File: src/rtl/inst_queue_pkg.sv
// inst_queue_pkg: shared widths and the storage record for the instruction
// queue that sits between instruction fetch and decode.
//   INSTRUCTION_WIDTH - width of one fetched instruction word
//   ADDRESS_WIDTH     - width of a program counter
//   ENABLE/DISABLE    - single-bit strobe levels
//   iq_entry_t        - one buffered {instruction, pc} pair
package inst_queue_pkg;

    localparam int unsigned INSTRUCTION_WIDTH = 32;
    localparam int unsigned ADDRESS_WIDTH     = 32;

    localparam logic ENABLE  = 1'b1;
    localparam logic DISABLE = 1'b0;

    typedef struct packed {
        logic [INSTRUCTION_WIDTH-1:0] inst;
        logic [ADDRESS_WIDTH-1:0]     pc;
    } iq_entry_t;

endpackage

File: src/rtl/inst_queue.sv
// inst_queue: circular FIFO of {instruction, pc} pairs between fetch and
// decode. Hands out at most one entry per cycle and is flushed wholesale by
// the ROB redirect.
// Ports:
//   clk_in              - clock, rising edge
//   rst_in              - synchronous active-low reset
//   rdy_in              - global run enable; low pauses pop and flush
//   ifetch_inst_en_in   - push strobe from fetch
//   ifetch_inst_in      - instruction to push
//   ifetch_pc_in        - pc of the pushed instruction
//   ifetch_rdy_out      - fetch may issue a request this cycle (combinational)
//   decoder_rdy_in      - decode can accept an instruction this cycle
//   decoder_inst_en_out - registered one-cycle valid pulse
//   decoder_inst_out    - registered instruction
//   decoder_pc_out      - registered pc
//   rob_en_in           - redirect flush strobe
module inst_queue
    import inst_queue_pkg::*;
#(
    parameter int unsigned DEPTH     = 16,
    parameter int unsigned PTR_WIDTH = 4
) (
    input  logic                         clk_in,
    input  logic                         rst_in,
    input  logic                         rdy_in,
    input  logic                         ifetch_inst_en_in,
    input  logic [INSTRUCTION_WIDTH-1:0] ifetch_inst_in,
    input  logic [ADDRESS_WIDTH-1:0]     ifetch_pc_in,
    output logic                         ifetch_rdy_out,
    input  logic                         decoder_rdy_in,
    output logic                         decoder_inst_en_out,
    output logic [INSTRUCTION_WIDTH-1:0] decoder_inst_out,
    output logic [ADDRESS_WIDTH-1:0]     decoder_pc_out,
    input  logic                         rob_en_in
);

    localparam logic [PTR_WIDTH:0] LP_DEPTH    = (PTR_WIDTH+1)'(DEPTH);
    localparam logic [PTR_WIDTH:0] LP_HIGH_WM  = (PTR_WIDTH+1)'(DEPTH - 1);

    iq_entry_t              r_mem [DEPTH];
    logic [PTR_WIDTH-1:0]   r_head;
    logic [PTR_WIDTH-1:0]   r_tail;
    logic [PTR_WIDTH:0]     r_count;

    logic w_flush;
    logic w_push;
    logic w_pop;

    // A push arriving with the flush is stale pre-redirect fetch and is dropped.
    // A push into a full queue is a protocol error and is dropped as well.
    assign w_flush = rdy_in && rob_en_in;
    assign w_push  = ifetch_inst_en_in && !w_flush && (r_count != LP_DEPTH);
    // No bypass: an entry must be resident before the edge to be popped.
    assign w_pop   = rdy_in && !rob_en_in && decoder_rdy_in && (r_count != '0);

    // One slot is held back for the push fetch has already registered when
    // it samples ready in the same cycle.
    assign ifetch_rdy_out = (r_count < LP_HIGH_WM) && !rob_en_in;

    // Storage carries no reset; only the pointers define what is valid.
    always_ff @(posedge clk_in) begin
        if (rst_in && w_push) begin
            r_mem[r_tail] <= '{inst: ifetch_inst_in, pc: ifetch_pc_in};
        end
    end

    always_ff @(posedge clk_in) begin
        decoder_inst_en_out <= DISABLE;
        decoder_inst_out    <= '0;
        decoder_pc_out      <= '0;
        if (!rst_in) begin
            r_head  <= '0;
            r_tail  <= '0;
            r_count <= '0;
        end else if (w_flush) begin
            r_head  <= '0;
            r_tail  <= '0;
            r_count <= '0;
        end else begin
            if (w_push) begin
                r_tail <= r_tail + PTR_WIDTH'(1);
            end
            if (w_pop) begin
                decoder_inst_en_out <= ENABLE;
                decoder_inst_out    <= r_mem[r_head].inst;
                decoder_pc_out      <= r_mem[r_head].pc;
                r_head              <= r_head + PTR_WIDTH'(1);
            end
            if (w_push && !w_pop) begin
                r_count <= r_count + (PTR_WIDTH+1)'(1);
            end else if (w_pop && !w_push) begin
                r_count <= r_count - (PTR_WIDTH+1)'(1);
            end
        end
    end

endmodule

File: config.mk
export PLATFORM = ihp-sg13g2
export DESIGN_NAME = inst_queue
export DESIGN_NICKNAME = d
export VERILOG_FILES = /design/src/rtl/inst_queue_pkg.sv /design/src/rtl/inst_queue.sv
export SDC_FILE = /design/constraint.sdc
export NUM_CORES = 1
export LEC_CHECK = 0
export BUFFER_PORTS_ARGS = -buffer_cell sg13g2_buf_2
export CAP_MARGIN = 20
export CORE_ASPECT_RATIO = 2
export CORE_MARGIN = 22
export CORE_UTILIZATION = 61
export DETAILED_ROUTE_END_ITERATION = 10
export GPL_TIMING_DRIVEN = 0
export PLACE_DENSITY = 0.79
export SYNTH_ARGS = -nofsm -noshare
export SYNTH_HDL_FRONTEND = slang
export SYNTH_SLANG_ARGS = --single-unit
File: constraint.sdc
create_clock -name clk_in -period 1.8 [get_ports clk_in]
set_input_delay 0.27 -clock clk_in [delete_from_list [all_inputs] [get_ports clk_in]]
set_output_delay 0.27 -clock clk_in [all_outputs]
set_load 0.02 [all_outputs]
File: ihp-sg13g2_excerpts/config.mk
# Some lines of ihp-sg13g2/config.mk
# A value set with ?= is a default, which the design's own settings replace.
export DONT_USE_CELLS += \
sg13g2_lgcp_1 \
sg13g2_sighold \
sg13g2_slgcp_1 \
sg13g2_dfrbp_2
export IO_PLACER_V ?= Metal2
export IO_PLACER_H ?= Metal3
export MIN_ROUTING_LAYER    ?= Metal2
export MAX_ROUTING_LAYER    ?= Metal5
File: ihp-sg13g2_excerpts/tech.lef
# Some lines of ihp-sg13g2/lef/sg13g2_tech.lef
LAYER Metal2
  TYPE ROUTING ;
  DIRECTION VERTICAL ;
  PITCH 0.48 ;
  WIDTH 0.20 ;
END Metal2
LAYER Metal3
  TYPE ROUTING ;
  DIRECTION HORIZONTAL ;
  PITCH 0.42 ;
  WIDTH 0.20 ;
END Metal3
LAYER Metal4
  TYPE ROUTING ;
  DIRECTION VERTICAL ;
  PITCH 0.48 ;
  WIDTH 0.20 ;
END Metal4
LAYER Metal5
  TYPE ROUTING ;
  DIRECTION HORIZONTAL ;
  PITCH 0.42 ;
  WIDTH 0.20 ;
END Metal5
# Some lines of ihp-sg13g2/lef/sg13g2_stdcell.lef
SITE CoreSite
  CLASS CORE ;
  SIZE 0.48 BY 3.78 ;
END CoreSite
File: ihp-sg13g2_excerpts/setRC.tcl
# Some lines of ihp-sg13g2/setRC.tcl
# Resistance in kohm and capacitance in pF, per um of wire. Final timing uses extracted values instead.
set_layer_rc -layer Metal2 -resistance 2.53519E-03 -capacitance 1.69121E-04
set_layer_rc -layer Metal3 -resistance 1.54329E-03 -capacitance 1.82832E-04
set_layer_rc -layer Metal4 -resistance 6.31424E-04 -capacitance 1.66454E-04
set_layer_rc -layer Metal5 -resistance 6.84051E-04 -capacitance 8.57431E-05
set_wire_rc -signal -resistance 2.07259E-03 -capacitance 1.73072E-04
set_wire_rc -clock -resistance 2.48603E-03 -capacitance 1.44812E-04
File: ihp-sg13g2_excerpts/cells.lib
/* An excerpt, not the whole library; the values are those that the flow read. Cells: for some kinds
   of gate, the type with the most instances after synthesis of the first run. It also covers part
   of the worst setup path after synthesis of the first run. Delay tables are given for some arcs of
   that path, cut to the rows and columns near its slews and loads. Where several tables fit an
   arc's edges, the slowest sets its delay; tables that set no delay on this path are left out. The
   other tables are samples, cut to their first index points. Everything else is left out. */
/* ihp-sg13g2/lib/sg13g2_stdcell_typ_1p20V_25C.lib */
library (sg13g2_stdcell_typ_1p20V_25C) {
  delay_model : table_lookup;
  capacitive_load_unit (1,pf);
  leakage_power_unit : "1pW";
  time_unit : "1ns";
  voltage_unit : "1V";
  input_threshold_pct_fall : 50;
  input_threshold_pct_rise : 50;
  nom_temperature : 25;
  nom_voltage : 1.2;
  output_threshold_pct_fall : 50;
  output_threshold_pct_rise : 50;
  slew_lower_threshold_pct_fall : 20;
  slew_lower_threshold_pct_rise : 20;
  slew_upper_threshold_pct_fall : 80;
  slew_upper_threshold_pct_rise : 80;
  operating_conditions (sg13g2_stdcell_typ_1p20V_25C) {
    process : 1;
    temperature : 25;
    voltage : 1.2;
  }
  lu_table_template (TIMING_DELAY_7x7ds1) {
    variable_1 : input_net_transition;
    variable_2 : total_output_net_capacitance;
  }
  power_lut_template (passive_POWER_7x1ds1) {
    variable_1 : input_transition_time;
  }
  cell (sg13g2_a221oi_1) {
    area : 14.5152;
    pin (Y) {
      direction : "output";
      function : "!((A1*A2)+(B1*B2)+C1)";
      timing () {
        related_pin : "A2";
        timing_sense : negative_unate;
        timing_type : combinational;
        when : "(A1 * B1 * !B2 * !C1)";
        cell_rise (TIMING_DELAY_7x7ds1) {
          index_1 ("0.0186, 0.0966");
          index_2 ("0.001, 0.0234, 0.039");
          values ( \
            "0.118621, 0.318279, 0.455509", \
            "0.148888, 0.349803, 0.48724" \
          );
        }
      }
    }
    pin (A1) {
      direction : "input";
      capacitance : 0.00296655;
      rise_capacitance : 0.00294125;
      fall_capacitance : 0.00299185;
    }
    pin (A2) {
      direction : "input";
      capacitance : 0.00300247;
      rise_capacitance : 0.00305076;
      fall_capacitance : 0.00295419;
    }
    pin (B1) {
      direction : "input";
      capacitance : 0.00292453;
      rise_capacitance : 0.00291621;
      fall_capacitance : 0.00293285;
    }
    pin (B2) {
      direction : "input";
      capacitance : 0.00302059;
      rise_capacitance : 0.00308525;
      fall_capacitance : 0.00295594;
    }
    pin (C1) {
      direction : "input";
      capacitance : 0.0028559;
      rise_capacitance : 0.00293337;
      fall_capacitance : 0.00277843;
    }
  }
  cell (sg13g2_a22oi_1) {
    area : 10.8486;
    cell_leakage_power : 138.865;
    pin (Y) {
      direction : "output";
      function : "!((A1*A2)+(B1*B2))";
    }
    pin (A1) {
      direction : "input";
      capacitance : 0.00310361;
      rise_capacitance : 0.00308057;
      fall_capacitance : 0.00312665;
    }
    pin (A2) {
      direction : "input";
      capacitance : 0.00309569;
      rise_capacitance : 0.00314706;
      fall_capacitance : 0.00304433;
    }
    pin (B1) {
      direction : "input";
      capacitance : 0.00303787;
      rise_capacitance : 0.00317505;
      fall_capacitance : 0.0029007;
    }
    pin (B2) {
      direction : "input";
      capacitance : 0.00301539;
      rise_capacitance : 0.00307879;
      fall_capacitance : 0.002952;
    }
  }
  cell (sg13g2_and3_1) {
    area : 12.7008;
    pin (X) {
      direction : "output";
      function : "(A*B*C)";
      timing () {
        related_pin : "C";
        timing_sense : positive_unate;
        timing_type : combinational;
        cell_rise (TIMING_DELAY_7x7ds1) {
          index_1 ("0.0186, 0.0966");
          index_2 ("0.001, 0.0234");
          values ( \
            "0.102966, 0.178324", \
            "0.132, 0.208011" \
          );
        }
      }
    }
    pin (A) {
      direction : "input";
      capacitance : 0.00253572;
      rise_capacitance : 0.0025286;
      fall_capacitance : 0.00254283;
    }
    pin (B) {
      direction : "input";
      capacitance : 0.00251441;
      rise_capacitance : 0.00255653;
      fall_capacitance : 0.00247229;
    }
    pin (C) {
      direction : "input";
      capacitance : 0.00252248;
      rise_capacitance : 0.00257661;
      fall_capacitance : 0.00246835;
    }
  }
  cell (sg13g2_buf_1) {
    area : 7.2576;
    cell_leakage_power : 110.317;
    pin (X) {
      direction : "output";
      function : "A";
    }
    pin (A) {
      direction : "input";
      capacitance : 0.00226339;
      rise_capacitance : 0.00229273;
      fall_capacitance : 0.00223405;
    }
  }
  cell (sg13g2_buf_4) {
    area : 14.5152;
    pin (X) {
      direction : "output";
      function : "A";
      timing () {
        related_pin : "A";
        timing_sense : positive_unate;
        timing_type : combinational;
        cell_rise (TIMING_DELAY_7x7ds1) {
          index_1 ("0.0186, 0.0966, 0.174, 0.3294");
          index_2 ("0.001, 0.0936");
          values ( \
            "0.0708627, 0.146472", \
            "0.112562, 0.189354", \
            "0.142069, 0.221334", \
            "0.186016, 0.270647" \
          );
        }
        cell_fall (TIMING_DELAY_7x7ds1) {
          index_1 ("0.0186, 0.0966, 0.174");
          index_2 ("0.001, 0.0936");
          values ( \
            "0.0624446, 0.126646", \
            "0.0998451, 0.165055", \
            "0.124525, 0.191821" \
          );
        }
      }
    }
    pin (A) {
      direction : "input";
      capacitance : 0.00370215;
      rise_capacitance : 0.0038592;
      fall_capacitance : 0.00354511;
    }
  }
  cell (sg13g2_buf_8) {
    area : 23.5872;
    pin (X) {
      direction : "output";
      function : "A";
      timing () {
        related_pin : "A";
        timing_sense : positive_unate;
        timing_type : combinational;
        cell_fall (TIMING_DELAY_7x7ds1) {
          index_1 ("0.0186, 0.0966, 0.174, 0.3294");
          index_2 ("0.001, 0.1872, 0.312");
          values ( \
            "0.0630408, 0.128584, 0.164302", \
            "0.100198, 0.166951, 0.202729", \
            "0.124937, 0.193854, 0.229647", \
            "0.160674, 0.234479, 0.270332" \
          );
        }
      }
    }
    pin (A) {
      direction : "input";
      capacitance : 0.00856578;
      rise_capacitance : 0.00870885;
      fall_capacitance : 0.00842272;
    }
  }
  cell (sg13g2_dfrbpq_1) {
    area : 48.9888;
    cell_leakage_power : 510.516;
    pin (Q) {
      direction : "output";
      function : "IQ";
    }
    pin (CLK) {
      direction : "input";
      capacitance : 0.00276968;
      rise_capacitance : 0.00296935;
      fall_capacitance : 0.00253673;
      internal_power () {
        rise_power (passive_POWER_7x1ds1) {
          index_1 ("0.0186, 0.0966");
          values ( \
            "0.0110468, 0.0106605" \
          );
        }
      }
    }
    pin (D) {
      direction : "input";
      capacitance : 0.00141962;
      rise_capacitance : 0.00140953;
      fall_capacitance : 0.00142972;
    }
    pin (RESET_B) {
      direction : "input";
      capacitance : 0.00508666;
      rise_capacitance : 0.00509659;
      fall_capacitance : 0.00507838;
    }
    ff (IQ,IQN) {
      clear : "RESET_B'";
      clocked_on : "CLK";
      next_state : "D";
    }
  }
  cell (sg13g2_mux2_1) {
    area : 18.144;
    cell_leakage_power : 246.339;
    pin (X) {
      direction : "output";
      function : "(!S*A0)+(S*A1)";
      timing () {
        related_pin : "S";
        timing_sense : negative_unate;
        timing_type : combinational;
        when : "(A0 * !A1)";
        cell_rise (TIMING_DELAY_7x7ds1) {
          index_1 ("0.0186, 0.0966");
          index_2 ("0.001, 0.0234");
          values ( \
            "0.115562, 0.184804", \
            "0.148863, 0.218209" \
          );
        }
      }
    }
    pin (A0) {
      direction : "input";
      capacitance : 0.00278055;
      rise_capacitance : 0.00282301;
      fall_capacitance : 0.00273808;
    }
    pin (A1) {
      direction : "input";
      capacitance : 0.00288461;
      rise_capacitance : 0.0029269;
      fall_capacitance : 0.00284232;
    }
    pin (S) {
      direction : "input";
      capacitance : 0.00505031;
      rise_capacitance : 0.00509659;
      fall_capacitance : 0.00500403;
    }
  }
  cell (sg13g2_nand3_1) {
    area : 9.072;
    pin (Y) {
      direction : "output";
      function : "!(A*B*C)";
      timing () {
        related_pin : "C";
        timing_sense : negative_unate;
        timing_type : combinational;
        cell_fall (TIMING_DELAY_7x7ds1) {
          index_1 ("0.0186, 0.0966");
          index_2 ("0.001, 0.0234, 0.039");
          values ( \
            "0.0571511, 0.192513, 0.285443", \
            "0.0828929, 0.223763, 0.317191" \
          );
        }
      }
    }
    pin (A) {
      direction : "input";
      capacitance : 0.00287977;
      rise_capacitance : 0.00291574;
      fall_capacitance : 0.0028438;
    }
    pin (B) {
      direction : "input";
      capacitance : 0.00300949;
      rise_capacitance : 0.00311491;
      fall_capacitance : 0.00290407;
    }
    pin (C) {
      direction : "input";
      capacitance : 0.00297917;
      rise_capacitance : 0.00310025;
      fall_capacitance : 0.00285809;
    }
  }
  cell (sg13g2_nor2_1) {
    area : 7.2576;
    cell_leakage_power : 82.9235;
    pin (Y) {
      direction : "output";
      function : "!(A+B)";
    }
    pin (A) {
      direction : "input";
      capacitance : 0.00304068;
      rise_capacitance : 0.00301218;
      fall_capacitance : 0.00306918;
    }
    pin (B) {
      direction : "input";
      capacitance : 0.00291906;
      rise_capacitance : 0.00299277;
      fall_capacitance : 0.00284534;
    }
  }
}
# == Yosys cells after proc, flatten, opt, wreduce, memory -nomap -nowiden ==
# Memory sizes are Yosys's and may differ from the RTL's. A register that Yosys moved wholly into a read port is not among the register bits.
# Index checks and enable logic that the tools add are counted.
# op_classes
add_sub_neg,4
n_lt_le_gt_ge,1
n_eq_ne,1
muxes,5
bitwise_logic,2
reduce_logical,18
# ops
operator,count
1-bit logical AND,10
5-bit 2-to-1 mux,2
4-bit by 1-bit adder with 4-bit output (second input constant),2
5-bit by 1-bit adder with 5-bit output (second input constant),1
5-bit by 4-bit < comparator with 1-bit output (second input constant),1
5-bit inequality test (second input constant),1
5-bit nonzero test,1
5-bit by 1-bit subtractor with 5-bit output (second input constant),1
1-bit zero test,4
1-bit 2-to-1 mux,3
3-bit OR reduction,1
1-bit NOT,2
2-bit nonzero test,1
2-bit OR reduction,1
# word_totals
reg_bits,14
mem_bits_rw,1024
in_bits,70
out_inout_bits,66
wordCells,36
n_memories,1
# memory_table
memory,words,width,read_ports,rd_clocked_by_memory_dff,wr,line_no,source
r_mem,16,64,1,1,1,inst_queue.sv:40,iq_entry_t r_mem [DEPTH];

# == Longest topological paths before layout ==
# Gate-level depths: netlist of the first run.
# depth
ltp_word,8
ltp_mapped,10
mapped_depth_nobuf,5

# == Worst setup path before layout of the first run ==
# OpenSTA, ideal clock, no wires.
# synth_path
path_type,input port to flip-flop
from,input rob_en_in
to,memory r_mem[6][10] (netlist name)
setup_ns,0.118
t_arrival_ns,1.279
t_required_ns,1.682
slack_ns,0.404
path_stages,9
n_path_buf,5
cell_sequence,buf_4 > a221oi_1 > buf_4 > and3_1 > buf_2 > nand3_1 > buf_8 > buf_8 > mux2_1
# synth_via
elab_chain_len,7
# synth_rtl
element,line_no,source
from (decl),inst_queue.sv:34,input logic rob_en_in
1-bit logical AND,inst_queue.sv:51,assign w_flush = rdy_in && rob_en_in;
1-bit zero test,inst_queue.sv:52,assign w_push = ifetch_inst_en_in && !w_flush && (r_count != LP_DEPTH);
1-bit logical AND (2 in a row),inst_queue.sv:52,
1-bit logical AND,inst_queue.sv:62,if (rst_in && w_push) begin
1-bit 2-to-1 mux,inst_queue.sv:62,
1-bit 2-to-1 mux (not written as such),inst_queue.sv:63,"r_mem[r_tail] <= '{inst: ifetch_inst_in, pc: ifetch_pc_in};"
to (decl),inst_queue.sv:40,
# Every way passes these cells.

# == The excerpt's cells in the synthesized netlist of the first run ==
# synth_cells_by_type
cell,count,total_area_um2
dfrbpq_1,1102,53985.7
mux2_1,1024,18579.5
buf_1,208,1509.6
a22oi_1,129,1399.5
buf_8,85,2004.9
buf_4,37,537.1
nor2_1,26,188.7
nand3_1,14,127.0
and3_1,2,25.4
a221oi_1,1,14.5
other types (22),420,11300.1
total,3048,89671.8

# == Slew, load and delay along the worst setup path after synthesis of the first run ==
# OpenSTA, ideal clock, no wires.
# synth_path_start
path_type,input port to flip-flop
port_arrival_ns,0.2700
# synth_path_arcs
cell,pins,edge_in_out,in_slew_ns,load_cap_pF,arc_delay_ns,out_arrival_ns
buf_4,A->X,fall->fall,0.0000,0.0135,0.0622,0.3322
a221oi_1,A2->Y,fall->rise,0.0249,0.0039,0.1466,0.4787
buf_4,A->X,rise->rise,0.1185,0.0313,0.1463,0.6250
and3_1,C->X,rise->rise,0.0515,0.0027,0.1208,0.7459
buf_2,A->X,rise->rise,0.0323,0.0120,0.0796,0.8255
nand3_1,C->Y,rise->fall,0.0369,0.0084,0.1085,0.9340
buf_8,A->X,fall->fall,0.1061,0.0706,0.1283,1.0622
buf_8,A->X,fall->fall,0.0440,0.0500,0.0925,1.1548
mux2_1,S->X,fall->rise,0.0348,0.0014,0.1238,1.2785
# synth_capture
t_arrival_ns,1.2785
t_required_ns,1.6822
slack_ns,0.4037

==> metrics.txt, run 1 <==
total negative slack=0 ns; failing checks=max-fanout violations; CP startpoint kind=flip-flop; pre-CTS setup slack=-1.059 ns; area of the core=146300 sq um; CTS max path bufs=4; Clock Skew=0.02788 ns; crit path DAT=2.04 ns; Period Utilization, post-route=99.50%; via count=31.51k; R2R Setup Slk=0.009 ns; Routed Antenna Nets=0; first-pass GRT wire length=286900 um; CP Max Fanout=8; post-route minimum period=1.791 ns; status=complete, but fails checks; Yosys top cell area share=60.20%; clock latency on the worst-skew pair=0.43 ns; I/O Buffers=68; # DRC=0; Hold Crit Class=primary input to flip-flop; XOR/XNOR share of the synthesized area=0.1133%; aggregate global routing overflow=0; worst rel slew slack=80.94%; Max Slew Vio Count=0; crit path launch=r_head[0]$_SDFFE_PP0P_; WL/cell=44.25 um; post-synthesis simple-gate area fraction=0.8255%; Cell variety after synth=32; RR Startpoint=r_head[0]$_SDFFE_PP0P_; DIE HEIGHT=586.2 um; Util after Layout=76.55%; # fillers=5105; CTS Sinks=1102; Final Worst Setup Slack=0.008932 ns; mean post-synth cell area=29.42 sq um; CTS tree=built; Compound-Gate Fraction of Synth Area=2.382%; via density per instance=6.681; worst setup path endpoint=decoder_inst_out[5]$_SDFF_PP0_; Total Routed Length=208700 um; Antenna Cells=0; FF-to-FF path depth=6; starting density of the core=61.28%; post-synth top area cell=dfrbpq_1; f_max=558.3 MHz; cells after synthesis=3048; GRT Total Usage=14.38%; Area growth, synth to finish=24.91%; drt first pass iters=5; largest family of logic cells by synthesized area=multiplexers; Commonest cells post-synth=dfrbpq_1 (1102), mux2_1 (1024), mux4_1 (256); main flop type after synthesis=dfrbpq_1; reg-to-reg critical path endpoint=decoder_inst_out[5]$_SDFF_PP0_; MaxCap Viol Count=0; Placer Congestion=0.4833; Ports=136; Leak Pwr=3120 nW; most common cell in the netlist=dfrbpq_1; n_taps=0; most area-consuming cells after synthesis=dfrbpq_1 (60%), mux2_1 (21%), mux4_1 (11%), buf_8 (2.2%), buf_1 (1.7%); Least-Margin Pin Slew=0.4779 ns; #FFs+latches synth=1102; CTS root buf=buf_16; largest net degree at the start of global routing=17; post-synthesis sequential area ratio=60.20%; Final Hold Viols=0; final-stage net count=4777; pins over their fanout limit=1; Critical Path RT=2.04 ns; initial DRC count=2669; Syn Std Cell Area=89680 sq um; Num CTS Buffers=187; num rows=143; critical path class=flip-flop to flip-flop; Crit. End Element=flip-flop; vias in the first global route=31.15k; Die X-Extent=315.1 um; # setup viols final=0; total number of yosys warnings=1; final HPWL from detailed placement=155000 um; Peak VDD IR=8.628 mV; initial antenna violation count=0; DIE AREA=184700 sq um; post-synthesis mux area share=31.60%; Reg clk slew, reported paths=0.03 ns; CTS H-tree depth=5; fraction of layout cells with a size suffix above 1=13.63%; PwrDens=545.0 nW/um^2
-- stage by stage --
step	cell area, sq um	cells	hold WS [ns]	power, mW
floorplan	97670	4149	0.2985	36.90
global placement	98280	4217	0.3076	37.29
detailed placement	100200	4482	0.3092	37.45
CTS	111200	4699	0.004103	60.84
global route	112000	4716	0.007916	62.04
finish	112000	4716	0.1321	61.05
-- layout make-up --
class | count | area, sq um | share of cell area [%]
plain buffers | 360 | 4732 | 4.224
clock buffers | 197 | 8936 | 7.977
clock inverters | 1 | 7.258 | 0.006479
inverters | 3 | 16.33 | 0.01458
multi-input cells | 1579 | 31370 | 28.00
flip-flops and latches | 1102 | 53990 | 48.20
tie cells | 1102 | 7998 | 7.140
repair buffers | 372 | 4975 | 4.441
-- layout by cell type (no fill, tap or decap), types with 2 or more instances in the layout --
cell type	synthesis	layout
dlygate4sd3_1	0	14
nor2b_1	6	6
a21o_1	4	4
mux2_1	1024	1024
buf_2	33	173
tiehi	1	1102
nor2_1	26	18
nor3_1	3	3
nand2_2	0	4
o21ai_1	3	3
a22oi_1	129	129
and2_1	4	4
buf_8	85	151
xnor2_1	2	2
dfrbpq_2	0	2
nand2b_1	3	3
a21oi_1	71	70
buf_4	37	79
inv_1	3	3
dfrbpq_1	1102	1100
mux4_1	256	256
nand3b_1	3	3
nor2_2	1	9
nand4_1	3	3
buf_1	208	291
nand3_1	14	14
xor2_1	5	5
nand2_1	14	10
buf_16	0	221
-- power by group --
| group | total, mW | internal, mW | switching (mW) |
|---|---|---|---|
| clock network | 23.7 | 15.9 | 7.75 |
| registers | 35.1 | 34.7 | 0.412 |
| logic | 2.30 | 1.25 | 1.05 |
| total | 61.0 | 51.8 | 9.21 |
-- kinds of logic (layout without fill, tap and decap cells) --
family	Yosys count	in the layout
mux	1280	1280
flops	1102	1102
buf+inv	366	933
compound gates	208	208
simple gates	84	84
xor+xnor	7	7
other cells	1	1102
-- sequential cells by signal (all words and copies together), names as in the netlist --
register,flops
decoder_inst_en_out,1
decoder_inst_out,32
decoder_pc_out,32
r_count,5
r_head,4
r_mem,1024
r_tail,4
-- worst min path at each step --
stage | startpoint | to | slack (ns) | cells after the start
after detailed placement | r_mem[10][21]$_DFFE_PP_ | r_mem[10][21]$_DFFE_PP_ | 0.31 | 1
after global routing | ifetch_inst_in[7] | r_mem[15][39]$_DFFE_PP_ | 0.008 | 2
final | ifetch_pc_in[12] | r_mem[6][12]$_DFFE_PP_ | 0.13 | 2
after floorplan | r_mem[14][15]$_DFFE_PP_ | r_mem[14][15]$_DFFE_PP_ | 0.30 | 1
after CTS | ifetch_inst_in[5] | r_mem[15][37]$_DFFE_PP_ | 0.004 | 2
after global placement | r_mem[11][54]$_DFFE_PP_ | r_mem[11][54]$_DFFE_PP_ | 0.31 | 1
-- worst max-delay path, cell delays in order, from the launching register on --
cell,delay [ns]
dfrbpq_1,0.18
buf_1,0.14
buf_1,0.27
buf_1,0.45
mux4_1,0.33
a22oi_1,0.09
a21oi_1,0.17
-- per-layer routing --
layer / wire length, um / vias up / GRT usage (%)
Metal1: - / 14760 / -
Metal2: 116000 / 15470 / 38.83
Metal3: 76050 / 1270 / 18.66
Metal4: 16540 / 6 / 2.221
Metal5: 78 / - / 0
-- repair_timing --
item	4_1_cts	5_1_grt
setup endpoints to repair	1052	660
pin swaps	5	4
cloned	0	0
setup buffers	10	15
hold buffers	10	4
gates resized for setup	377	86
hold endpoints to repair	38	21
(Power assumes the default switching activity.)
==> inputs of run 2 (changes only) <==
Settings changed: CAP_MARGIN 20 to 5, CELL_PAD_IN_SITES_DETAIL_PLACEMENT set to 1, CELL_PAD_IN_SITES_GLOBAL_PLACEMENT set to 1, CORE_UTILIZATION 61 to 54.
==> metrics.txt, run 2 (synthesis results as in run 1) <==
PwrDens=546.4 nW/um^2 (+0.27%); Crit. End Element=flip-flop; Util after Layout=67.64% (-8.9 points); initial antenna violation count=2 (+2); Final Worst Setup Slack=0.03951 ns (+0.03057 ns); num rows=152 (+6.3%); CTS H-tree depth=5 (unchanged); register area=53990 sq um (about the same); most frequent cells in the layout=tiehi (1102), dfrbpq_1 (1099), mux2_1 (1024); WHS Path Cells=2 (unchanged); final HPWL from detailed placement=167800 um (+8.3%); Comb pwr share=3.8% (about the same); RR Startpoint=r_head[0]$_SDFFE_PP0P_; # setup viols final=0 (unchanged); Clock Skew=0.02171 ns (-0.006173 ns); critical path class=flip-flop to flip-flop; Least-Margin Pin Slew=0.5340 ns (+0.05605 ns); via count=31.18k (-1.0%); clock share of power=38.9% (about the same); status=complete, but fails checks; Reg clk slew, reported paths=0.03 ns (about the same); Hold Crit Class=primary input to flip-flop; Max Slew Vio Count=0 (unchanged); Placer Congestion=0.4922 (+1.8%); Ports=136 (unchanged); aggregate global routing overflow=0 (unchanged); first-pass GRT wire length=311100 um (+8.4%); crit path DAT=2.03 ns (about the same); initial DRC count=2360 (-12%); unrepaired setup endpoints after global routing=yes; Reg with most FFs=r_mem; f_max=568.0 MHz (+1.7%); most common cell after layout, fill and taps aside=tiehi; Period Utilization, post-route=97.81% (-1.7 points); WL/cell=48.02 um (+8.5%); critical path buffer and inverter count=4 (+1); pre-CTS setup slack=-1.199 ns (-0.1401 ns); CP startpoint kind=flip-flop; reg-to-reg critical path endpoint=decoder_pc_out[9]$_SDFF_PP0_; FF-to-FF path depth=7 (+1); dpl cell area=100200 sq um (unchanged); CP Max Fanout=8 (unchanged); Internal Power=51.82 mW (about the same); worst hold endpoint=r_mem[15][59]$_DFFE_PP_; CTS root buf=buf_16; I/O Buffers=68 (unchanged); Area growth, synth to finish=24.81% (about the same); Flop pwr share=57.3% (-0.2 points); clock latency on the worst-skew pair=0.43 ns (about the same); vias in the first global route=32.13k (+3.1%); Final Instance Area=111900 sq um (about the same); DIE AREA=206000 sq um (+12%); starting density of the core=54.19% (-7.1 points); Total Routed Length=225900 um (+8.3%); post-route minimum period=1.760 ns (-0.03057 ns); delay-heaviest family, CP=buffers and inverters; # fillers=8390 (+64%); final-stage net count=4765 (-0.25%); hold_sp=ifetch_inst_in[27]; Leak Pwr=3831 nW (+23%); CTS tree=built; Sw Pwr=9.339 mW (+1.4%); slowest stage delay, CP=0.30 ns (-0.15 ns); largest net degree at the start of global routing=17 (unchanged); via density per instance=6.628 (-0.79%); Multi-input gate area=31380 sq um (about the same); failing checks=max-fanout violations; Peak VDD IR=19.81 mV (+130%); Num CTS Buffers=187 (unchanged); # DRC=0 (unchanged); R2R Setup Slk=0.04 ns (+0.03 ns); worst rel slew slack=78.70% (-2.2 points); critical-path cell list=buf_1 > buf_2 > buf_2 > buf_2 > mux4_1 > a22oi_1 > a21oi_1; DIE HEIGHT=620.3 um (+5.8%); Critical Path RT=2.07 ns (+0.03 ns); n_taps=0 (unchanged); drt first pass iters=5 (unchanged); Largest regs=r_mem (1024), decoder_inst_out (32), decoder_pc_out (32); Critical Path Slowest Stage Cell=buf_2; area of the core=165500 sq um (+13%); Die X-Extent=332.2 um (+5.4%); Final Hold Viols=0 (unchanged); Largest register FFs=1024 (unchanged); pins over their fanout limit=1 (unchanged); CTS max path bufs=4 (unchanged); Antenna Cells=0 (unchanged); fraction of layout cells with a size suffix above 1=14.05% (+0.42 points); Routed Antenna Nets=0 (unchanged); MaxCap Viol Count=0 (unchanged); most frequent CP cell=buf_2; Sw Share=15.27% (+0.18 points); CTS Sinks=1102 (unchanged); GRT Total Usage=14.07% (-0.30 points)
## run 2: cell count changes in the layout (fill, tap and decap cells not counted), sizes merged
cell         before  now
dlygate4sd3      14    1
buf             915  916
## run 2: final cells by class
cell class	instances	area share, %
repair buffers	361	4.404
inverters	3	0.01459
flip-flops and latches	1102	48.24
tie cells	1102	7.146
multi-input cells	1579	28.03
clock inverters	1	0.006484
plain buffers	359	4.174
clock buffers	197	7.984
## run 2: per-stage QoR
| step | power, mW | cells | setup TNS, ns | hold WS, ns |
|---|---|---|---|---|
| after floorplan | 36.90 | 4149 | 0 | 0.2985 |
| after CTS | 61.02 | 4700 | -0.1039 | 0.006151 |
| after global routing | 62.24 | 4704 | -1.098 | 0.01478 |
| after global placement | 37.33 | 4217 | -14.86 | 0.3077 |
| after detailed placement | 37.49 | 4482 | -890.72 | 0.3091 |
| final | 61.16 | 4704 | 0 | 0.1297 |
## run 2: worst max-delay path by stage
stage,startpoint,to,depth (start not counted)
6_report,r_head[0]$_SDFFE_PP0P_,decoder_pc_out[9]$_SDFF_PP0_,7
5_1_grt,r_count[3]$_SDFFE_PP0P_,r_mem[6][20]$_DFFE_PP_,11
4_1_cts,r_count[2]$_SDFFE_PP0P_,r_mem[6][23]$_DFFE_PP_,13
3_5_place_dp,r_count[1]$_SDFFE_PP0P_,r_mem[5][39]$_DFFE_PP_,13
3_3_place_gp,rob_en_in,decoder_pc_out[9]$_SDFF_PP0_,8
2_1_floorplan,rob_en_in,r_mem[6][10]$_DFFE_PP_,9
## run 2: what timing repair did
action,4_1_cts,5_1_grt
setup buffers,23,7
pin swaps,5,4
hold buffers,1,0
endpoints found under the hold margin,1,0
endpoints found under the setup margin,1074,724
resized for setup,454,49
## run 2: layer usage
layer | wire length [um] | share of wire (%) | GRT usage [%] | vias up
Metal1 | - | - | - | 14710
Metal2 | 133200 | 59 | 39.20 | 15570
Metal3 | 80170 | 35 | 17.84 | 894
Metal4 | 12500 | 5.5 | 1.676 | 6
Metal5 | 34 | 0.015 | 0 | -
## run 2: power by group through the flow
| stage | registers (mW) | clock network, mW | logic, mW |
|---|---|---|---|
| after CTS | 35.0 | 23.7 | 2.24 |
| after detailed placement | 35.3 | 0 | 2.18 |
| after global placement | 35.3 | 0 | 2.06 |
| final | 35.0 | 23.8 | 2.32 |
| after global routing | 35.1 | 24.6 | 2.51 |
| after floorplan | 35.2 | 0 | 1.75 |
==> inputs of run 3 (changes only) <==
Settings changed: CORE_ASPECT_RATIO 2 to 1.1.
==> metrics.txt, run 3 (synthesis results as in run 1) <==
status=complete, but fails checks; failing checks=max-fanout violations, negative setup slack; clock latency on the worst-skew pair=0.42 ns (about the same); worst rel slew slack=79.66% (+0.96 points); Reg with most FFs=r_mem; unrepaired setup endpoints after global routing=yes; via density per instance=6.342 (-4.3%); CTS max path bufs=4 (unchanged); CTS tree=built; CTS Hold Bufs=0 (-1); first-pass GRT wire length=298800 um (-4.0%); final hold slack=0.1365 ns (+0.006788 ns); Hold Crit Class=primary input to flip-flop; post-route minimum period=1.861 ns (+0.1009 ns); power consumption=61.09 mW (-0.12%); most common cell after layout, fill and taps aside=tiehi; clock share of power=38.9% (about the same); Routed Antenna Nets=0 (unchanged); Final Worst Setup Slack=-0.06136 ns (-0.1009 ns); I/O Buffers=68 (unchanged); n_taps=0 (unchanged); Sw Share=15.15% (-0.12 points); Peak VDD IR=10.96 mV (-45%); # fillers=8195 (-2.3%); Crit. End Element=flip-flop; GRT Total Usage=13.30% (-0.77 points); Critical Path RT=2.03 ns (-0.04 ns); Ports=136 (unchanged); drt first pass iters=4 (-1); Largest regs=r_mem (1024), decoder_inst_out (32), decoder_pc_out (32); Leak Pwr=3775 nW (-1.5%); fin cells=4702 (-0.043%); total negative slack=-0.06136 ns (-0.06136 ns); crit path DAT=2.09 ns (+0.06 ns); placed cells=4482 (unchanged); initial antenna violation count=4 (+2); Largest register FFs=1024 (unchanged); critical path class=flip-flop to flip-flop; largest net degree at the start of global routing=17 (unchanged); DIE AREA=203900 sq um (-1.0%); most frequent cells in the layout=tiehi (1102), dfrbpq_1 (1101), mux2_1 (1024); MaxCap Viol Count=0 (unchanged); Placer Congestion=0.4878 (-0.89%); Sw Pwr=9.255 mW (-0.89%); pre-CTS setup slack=-1.110 ns (+0.08927 ns); f_max=537.2 MHz (-5.4%); Period Utilization, post-route=103.4% (+5.6 points); Area growth, synth to finish=24.88% (about the same); pins over their fanout limit=1 (unchanged); Num CTS Buffers=187 (unchanged); num rows=112 (-26%); final HPWL from detailed placement=156200 um (-6.9%); # DRC=0 (unchanged); initial DRC count=1612 (-32%); PwrDens=545.5 nW/um^2 (-0.17%); CTS Sinks=1102 (unchanged); CTS H-tree depth=5 (unchanged); Die X-Extent=432.6 um (+30%); CP Max Fanout=8 (unchanged); Final Hold Viols=0 (unchanged); starting density of the core=54.55% (+0.35 points); # setup viols final=1 (+1); WL/cell=45.51 um (-5.2%); fraction of layout cells with a size suffix above 1=13.81% (-0.25 points); via count=29.82k (-4.4%); vias in the first global route=32.14k (+0.040%); area of the core=164400 sq um (-0.65%); Reg clk slew, reported paths=0.02 ns (about the same); Max Slew Vio Count=0 (unchanged); Clock Skew=0.01384 ns (-0.007874 ns); Internal Power=51.83 mW (about the same); aggregate global routing overflow=0 (unchanged); Comb pwr share=3.8% (about the same); DIE HEIGHT=471.4 um (-24%); final-stage net count=4762 (-0.063%); Total Routed Length=214000 um (-5.3%); Least-Margin Pin Slew=0.5099 ns (-0.02402 ns); CP startpoint kind=flip-flop; CTS root buf=buf_16; Flop pwr share=57.4% (about the same)
-- run 3: cell count changes in the layout (fill, tap and decap cells not counted), sizes merged --
cell,change
buf,-2
dlygate4sd3,-1
antennanp,+1
-- run 3: final timing paths --
check                    startpoint                               to  slack, ns  cells past startpoint
max          r_head[3]$_SDFFE_PP0P_  decoder_inst_out[20]$_SDFF_PP0_      -0.06                      7
min                ifetch_pc_in[21]           r_mem[2][21]$_DFFE_PP_       0.14                      2
max reg2reg  r_head[3]$_SDFFE_PP0P_  decoder_inst_out[20]$_SDFF_PP0_      -0.06                      7
min reg2reg  r_mem[0][46]$_DFFE_PP_           r_mem[0][46]$_DFFE_PP_       0.31                      1
-- run 3: final cells by class --
type	instances	area [sq um]	share of cell area, %
clock inverters	1	7.258	0.006481
tie cells	1102	7998	7.142
repair buffers	356	4986	4.452
plain buffers	361	4681	4.180
inverters	3	16.33	0.01458
clock buffers	197	8936	7.979
diodes	1	5.443	0.004860
flip-flops and latches	1102	53990	48.21
multi-input cells	1579	31370	28.01
-- run 3: critical path, cell delays in order, from the launching register on --
cell      delay (ns)
dfrbpq_1        0.17
buf_2           0.08
nor2b_1         0.10
buf_1           0.22
buf_1           0.27
buf_1           0.41
a22oi_1         0.18
a21oi_1         0.24
-- run 3: power by group through the flow --
stage                     clock (mW)  sequential, mW  combinational [mW]
after detailed placement           0            35.3                2.14
after global placement             0            35.3                2.02
after floorplan                    0            35.2                1.75
after global routing            24.6            35.1                2.49
final                           23.7            35.1                2.30
after CTS                       23.7            35.0                2.20
-- run 3: what timing repair did --
item,4_1_cts,5_1_grt
setup buffers,11,12
gates resized for setup,421,71
pin swaps,3,1
setup endpoints to repair,1053,643
-- run 3: metal layers --
metal | vias up | share of wire, % | track usage (%) | wire length, um
Metal1 | 14710 | - | - | -
Metal2 | 14580 | 53 | 32.50 | 113600
Metal3 | 529 | 45 | 21.48 | 95480
Metal4 | 4 | 2.2 | 0.3358 | 4812
Metal5 | - | 0.024 | 0 | 51
-- run 3: per-stage QoR --
| stage | instance area (sq um) | util (%) |
|---|---|---|
| 2_1_floorplan | 97670 | - |
| 3_3_place_gp | 98280 | 59.78 |
| 3_5_place_dp | 100200 | 60.95 |
| 4_1_cts | 111300 | 67.72 |
| 5_1_grt | 112000 | 68.12 |
| 6_report | 112000 | 68.12 |
